<file path="src/rtl/muldiv_sequencer.sv">
// Iterative radix-2 multiply/divide unit with the architectural HI/LO registers.
// One shift-add (MULT/MULTU) or restoring shift-subtract (DIV/DIVU) step per cycle.
module muldiv_sequencer #(
  parameter int WIDTH = 32
) (
  input  logic             clock,
  input  logic             reset,
  input  logic             start,
  input  logic [1:0]       op,
  input  logic [WIDTH-1:0] operand_a,
  input  logic [WIDTH-1:0] operand_b,
  input  logic             hilo_read,
  input  logic             hi_write,
  input  logic             lo_write,
  input  logic [WIDTH-1:0] hilo_write_value,
  output logic             busy,
  output logic             stall,
  output logic             done,
  output logic             div_by_zero,
  output logic [WIDTH-1:0] hi,
  output logic [WIDTH-1:0] lo
);

  localparam int CW = (WIDTH > 1) ? $clog2(WIDTH) : 1;
  localparam logic [CW-1:0] LAST = CW'(WIDTH - 1);

  typedef enum logic [1:0] {IDLE, RUN, FIX} state_t;

  state_t state, state_next;

  logic [WIDTH-1:0]   a_reg, b_reg;
  logic [2*WIDTH-1:0] acc;
  logic [CW-1:0]      count;
  logic               is_div, neg_q, neg_r, zero_div;

  logic               signed_op, a_neg, b_neg;
  logic [WIDTH-1:0]   a_abs, b_abs;
  logic [WIDTH:0]     rem_shift;
  logic [WIDTH-1:0]   rem_next;
  logic               q_bit;
  logic [2*WIDTH-1:0] mul_next, div_next, prod_fix;
  logic [WIDTH-1:0]   quot, remv, quot_fix, rem_fix;

  // Issue handshake: start is accepted only in IDLE on a posedge. While busy,
  // start/hilo_read/hi_write/lo_write are not applied and stall asks the
  // pipeline to hold the instruction and present it again next cycle.
  assign busy  = (state != IDLE);
  assign stall = busy & (start | hilo_read | hi_write | lo_write);

  assign signed_op = ~op[0];
  assign a_neg     = signed_op & operand_a[WIDTH-1];
  assign b_neg     = signed_op & operand_b[WIDTH-1];
  assign a_abs     = a_neg ? -operand_a : operand_a;
  assign b_abs     = b_neg ? -operand_b : operand_b;

  // Divide: remainder lives in acc's upper half, quotient bits enter at the bottom,
  // dividend bits are fed MSB-first out of a_reg.
  always_comb begin
    rem_shift = {acc[2*WIDTH-1:WIDTH], a_reg[WIDTH-1]};
    q_bit     = (rem_shift >= {1'b0, b_reg});
    rem_next  = q_bit ? WIDTH'(rem_shift - {1'b0, b_reg}) : rem_shift[WIDTH-1:0];
    div_next  = {rem_next, acc[WIDTH-2:0], q_bit};
    mul_next  = {acc[2*WIDTH-2:0], 1'b0} + (b_reg[WIDTH-1] ? {{WIDTH{1'b0}}, a_reg} : '0);
    prod_fix  = neg_q ? -acc : acc;
    quot      = acc[WIDTH-1:0];
    remv      = acc[2*WIDTH-1:WIDTH];
    quot_fix  = zero_div ? '1 : (neg_q ? -quot : quot);
    rem_fix   = neg_r ? -remv : remv;
  end

  always_ff @(posedge clock) begin
    if (!reset) state <= IDLE;
    else        state <= state_next;
  end

  always_comb begin
    state_next = state;
    case (state)
      IDLE:    if (start) state_next = RUN;
      RUN:     if (count == LAST) state_next = FIX;
      FIX:     state_next = IDLE;
      default: state_next = IDLE;
    endcase
  end

  always_ff @(posedge clock) begin
    if (!reset) begin
      hi          <= '0;
      lo          <= '0;
      done        <= 1'b0;
      div_by_zero <= 1'b0;
      a_reg       <= '0;
      b_reg       <= '0;
      acc         <= '0;
      count       <= '0;
      is_div      <= 1'b0;
      neg_q       <= 1'b0;
      neg_r       <= 1'b0;
      zero_div    <= 1'b0;
    end else begin
      done        <= 1'b0;
      div_by_zero <= 1'b0;
      case (state)
        IDLE: begin
          if (start) begin
            a_reg    <= a_abs;
            b_reg    <= b_abs;
            acc      <= '0;
            count    <= '0;
            is_div   <= op[1];
            neg_q    <= a_neg ^ b_neg;
            neg_r    <= a_neg;
            zero_div <= op[1] & (operand_b == '0);
          end else begin
            if (hi_write) hi <= hilo_write_value;
            if (lo_write) lo <= hilo_write_value;
          end
        end
        RUN: begin
          count <= count + 1'b1;
          if (is_div) begin
            acc   <= div_next;
            a_reg <= a_reg << 1;
          end else begin
            acc   <= mul_next;
            b_reg <= b_reg << 1;
          end
        end
        FIX: begin
          // A zero divisor leaves |a| as remainder; re-signing it restores operand_a.
          if (is_div) begin
            hi <= rem_fix;
            lo <= quot_fix;
          end else begin
            hi <= prod_fix[2*WIDTH-1:WIDTH];
            lo <= prod_fix[WIDTH-1:0];
          end
          done        <= 1'b1;
          div_by_zero <= zero_div;
        end
        default: ;
      endcase
    end
  end

endmodule

</file>
<file path="config.mk">
export PLATFORM = ihp-sg13g2
export DESIGN_NAME = muldiv_sequencer
export DESIGN_NICKNAME = d
export VERILOG_FILES = /design/src/rtl/muldiv_sequencer.sv
export SDC_FILE = /design/constraint.sdc
export NUM_CORES = 1
export LEC_CHECK = 0
export BUFFER_PORTS_ARGS = -buffer_cell sg13g2_buf_2
export CORE_UTILIZATION = 40
export CTS_BUF_LIST = sg13g2_buf_4
export DETAILED_ROUTE_END_ITERATION = 12
export SLEW_MARGIN = 20
export SYNTH_ARGS = -nofsm -noshare
export SYNTH_HDL_FRONTEND = slang
export SYNTH_SLANG_ARGS = --single-unit
</file>
<file path="constraint.sdc">
create_clock -name clock -period 2.5 [get_ports clock]
set_input_delay 0 -clock clock [delete_from_list [all_inputs] [get_ports clock]]
set_output_delay 0 -clock clock [all_outputs]
set_load 0.01 [all_outputs]
</file>
==> out/results.txt <==
status: completed
initial antenna violation count: 0
Critical-path top delay cell: dfrbpq_2
Die W: 320 microns
r2r setup slk: 0.05 ns
remaining global-route overflow: 0
post-synthesis simple-gate area fraction: 25.5%
Final nets: 3147
routed wire length: 86.3 mm
mux cell area share after synthesis: 2.18%
Metal4 Wirelength: 4.89 mm
first-pass GRT wire length: 129 mm
Clock Skew: 0.0200 ns
I/O pins: 172
Tightest Pin Transition: 0.496 ns
most used cell, CP: buf_1
Die Y: 320 microns
# rows: 75
Crit. Startpoint: b_reg[31]
routability congestion estimate: 0.537
Clock Latency Late Sink: 0.42 ns
synthesized instance count: 2490
RSZ-0062 raised after global routing: true
Worst Path Arrival: 2.74 ns
Max stage delay on crit path: 0.23 ns
# port buffers: 171
Starting Density: 40.2%
n_diodes: 0
vias per cell: 6.23
Place WS: -0.0533 ns
crit path capture: acc[56]
Seq/Total Area, Yosys: 30.9%
dpl hpwl: 69.9 mm
drt first pass iters: 5
number of H-tree levels: 3
max reg flops: 64
RR Endpoint: acc[56]
CTS Buf Count: 49
WL Metal3: 40.6 mm
Die ar.: 102000 sq um
Final Util: 47.3%
f_max: 0.408 GHz
Biggest register: acc
post-synth cell types: 40
Final ANT Viol Nets: 0
clk buf depth: 3
Hold/Removal Path Class: in -> reg
RR Startpoint: b_reg[31]
Worst EP required: 2.79 ns
largest net degree at the start of global routing: 9
P&R area growth vs syn: 17.4%
tap cells: 0
clock sink total: 205
FF-to-FF path depth: 18
Core ar.: 80700 sq um
crit path capture type: flip-flop
CTS tree: built
Max IR drop VDD: 9800 uV
xor and xnor area share after synthesis: 10.7%
Final Cycle Share: 97.9%
Yosys reg bits: 205
Metal2 Wirelength: 40.8 mm
Synth Warn #: 1
CP startpoint kind: flip-flop
critical path class: reg -> reg
critical path cell sequence: buf_8, buf_1, nand2_1, nor4_2, nor3_1, nor3_1, a221oi_1, buf_1, and2_1, o21ai_1, a21o_2, buf_1, nand3_1, buf_1, buf_1, xnor2_1, a22oi_1, a21oi_1
routed len/inst: 28.2 microns
DRC: 0
power per cell area: 205 nW/um^2
main combinational cell family by area after synthesis: simple AND/OR/NAND/NOR gates
# setup viols final: 0
Final Max Slew Viols: 0
CP Max Fanout: 7
min cycle time layout: 2.45 ns
clock root cell: buf_4
Top Metal Used: Metal5
Mapped Area: 32500 sq um
1st-iter DRT viols: 1271
average size of a mapped cell: 13.0 sq um
compound-cell area share of the yosys netlist: 19.8%
Final Hold Viols: 0
Pleak: 2820 nW
hold path start: operand_a[0]
share of layout cells above drive strength 1: 11.0%
Reg clk slew, reported paths: 0.05 ns
Worst slew margin: 80.2%
via count: 19100
max-cap violations: 0
gr usage total: 10.7%
vias in the first global route: 18500
Final WS setup: 0.0520 ns
max-fanout violation count: 0
[layout make-up]
cell class / count / area [sq um]
Clock buffer: 49 / 711
Clock inverter: 23 / 152
Fill cell: 4982 / 42600
Inverter: 88 / 492
Multi-Input combinational cell: 1855 / 19100
Sequential cell: 205 / 10100
Tie cell: 205 / 1490
Timing Repair Buffer: 639 / 6170
[report_power, final]
group	internal (mW)	switching, mW	total (mW)
combinational	0.595	0.785	1.38
clock	0.761	0.930	1.69
sequential	4.63	0.123	4.75
[through the flow]
stage | instance area (sq um) | hold slack [ns] | std cells | power [mW] | TNS (ns)
3_5_place_dp | 35000 | 0.191 | 2851 | 6.02 | -0.114
6_report | 38100 | 0.0382 | 3064 | 7.82 | 0
3_3_place_gp | 34900 | 0.191 | 2850 | 6.00 | 0
4_1_cts | 37700 | 0.00906 | 3037 | 7.79 | 0
5_1_grt | 38100 | 0.0332 | 3064 | 8.13 | -0.492
2_1_floorplan | 34000 | 0.106 | 2694 | 5.64 | 0
[critical path: cells and delay by family, from the launching register on]
kind                      cells  cell delay [ns]
AOI/OAI and AO/OA             5             0.71
xor gates and xnor gates      1             0.09
buffers and inverters         6             0.60
DFF                           1             0.23
and+or+nand+nor               6             0.72
[synth_stat cells, drive strengths merged]
library cell,n,area share (%)
buf,341,9.4
nor2,317,7.1
nand2,225,5.1
o21ai,208,5.8
dfrbpq,205,31
a21oi,188,5.4
xnor2,151,6.7
a221oi,119,5.3
inv,88,1.5
xor2,88,3.9
a22oi,79,2.6
nor3,78,2.4
nand2b,72,2.0
nand3,61,1.7
nor2b,43,1.2
nor4,42,1.7
mux2,39,2.2
and2,38,1.1
nand4,25,0.84
or2,20,0.56
a21o,17,0.67
and3,14,0.55
or4,10,0.45
nand3b,9,0.35
and4,6,0.27
or3,6,0.23
tiehi,1,0.022
[how the worst min path moves through the flow]
| stage | endpoint | slack [ns] | depth (start not counted) |
|---|---|---|---|
| floorplan | is_div | 0.11 | 2 |
| global placement | is_div | 0.19 | 3 |
| detailed placement | is_div | 0.19 | 3 |
| CTS | a_reg[3] | 0.009 | 7 |
| global route | a_reg[3] | 0.03 | 7 |
| finish | a_reg[3] | 0.04 | 7 |
[cells by family (layout without fill, tap and decap cells)]
group	Yosys count	count (layout)
multiplexers	39	39
AND/OR/NAND/NOR	966	966
AO/OA/AOI/OAI	611	611
other	1	205
XOR/XNOR	239	239
flip-flops	205	205
buffers and inverters	429	799
[per-layer routing]
metal   track usage, %  vias to the layer above
Metal1               -                     9540
Metal2            24.8                     8810
Metal3            18.1                      733
Metal4           0.349                        8
Metal5               0                        -
[repair_timing]
action / 4_1_cts / 5_1_grt
hold endpoints to repair: 130 / 0
setup buffers: 0 / 27
resized for setup: 1 / 39
pin swaps: 0 / 39
hold buffers: 114 / 0
endpoints found under the setup margin: 8 / 65
[placed cells by master (no fill, tap or decap), drive strengths merged]
cell type,count
tiehi,205
o21ai,208
and2,38
and3,14
a21o,17
xor2,88
nand2b,72
nor3,78
a21oi,188
nor2b,43
dfrbpq,205
a221oi,119
nand3b,9
buf,574
mux2,39
nor2,317
and4,6
inv,111
xnor2,151
or2,20
nand4,25
nand2,225
dlygate4sd3,114
or4,10
nor4,42
nand3,61
or3,6
a22oi,79
Note: power is estimated with default switching activity, not from simulation.
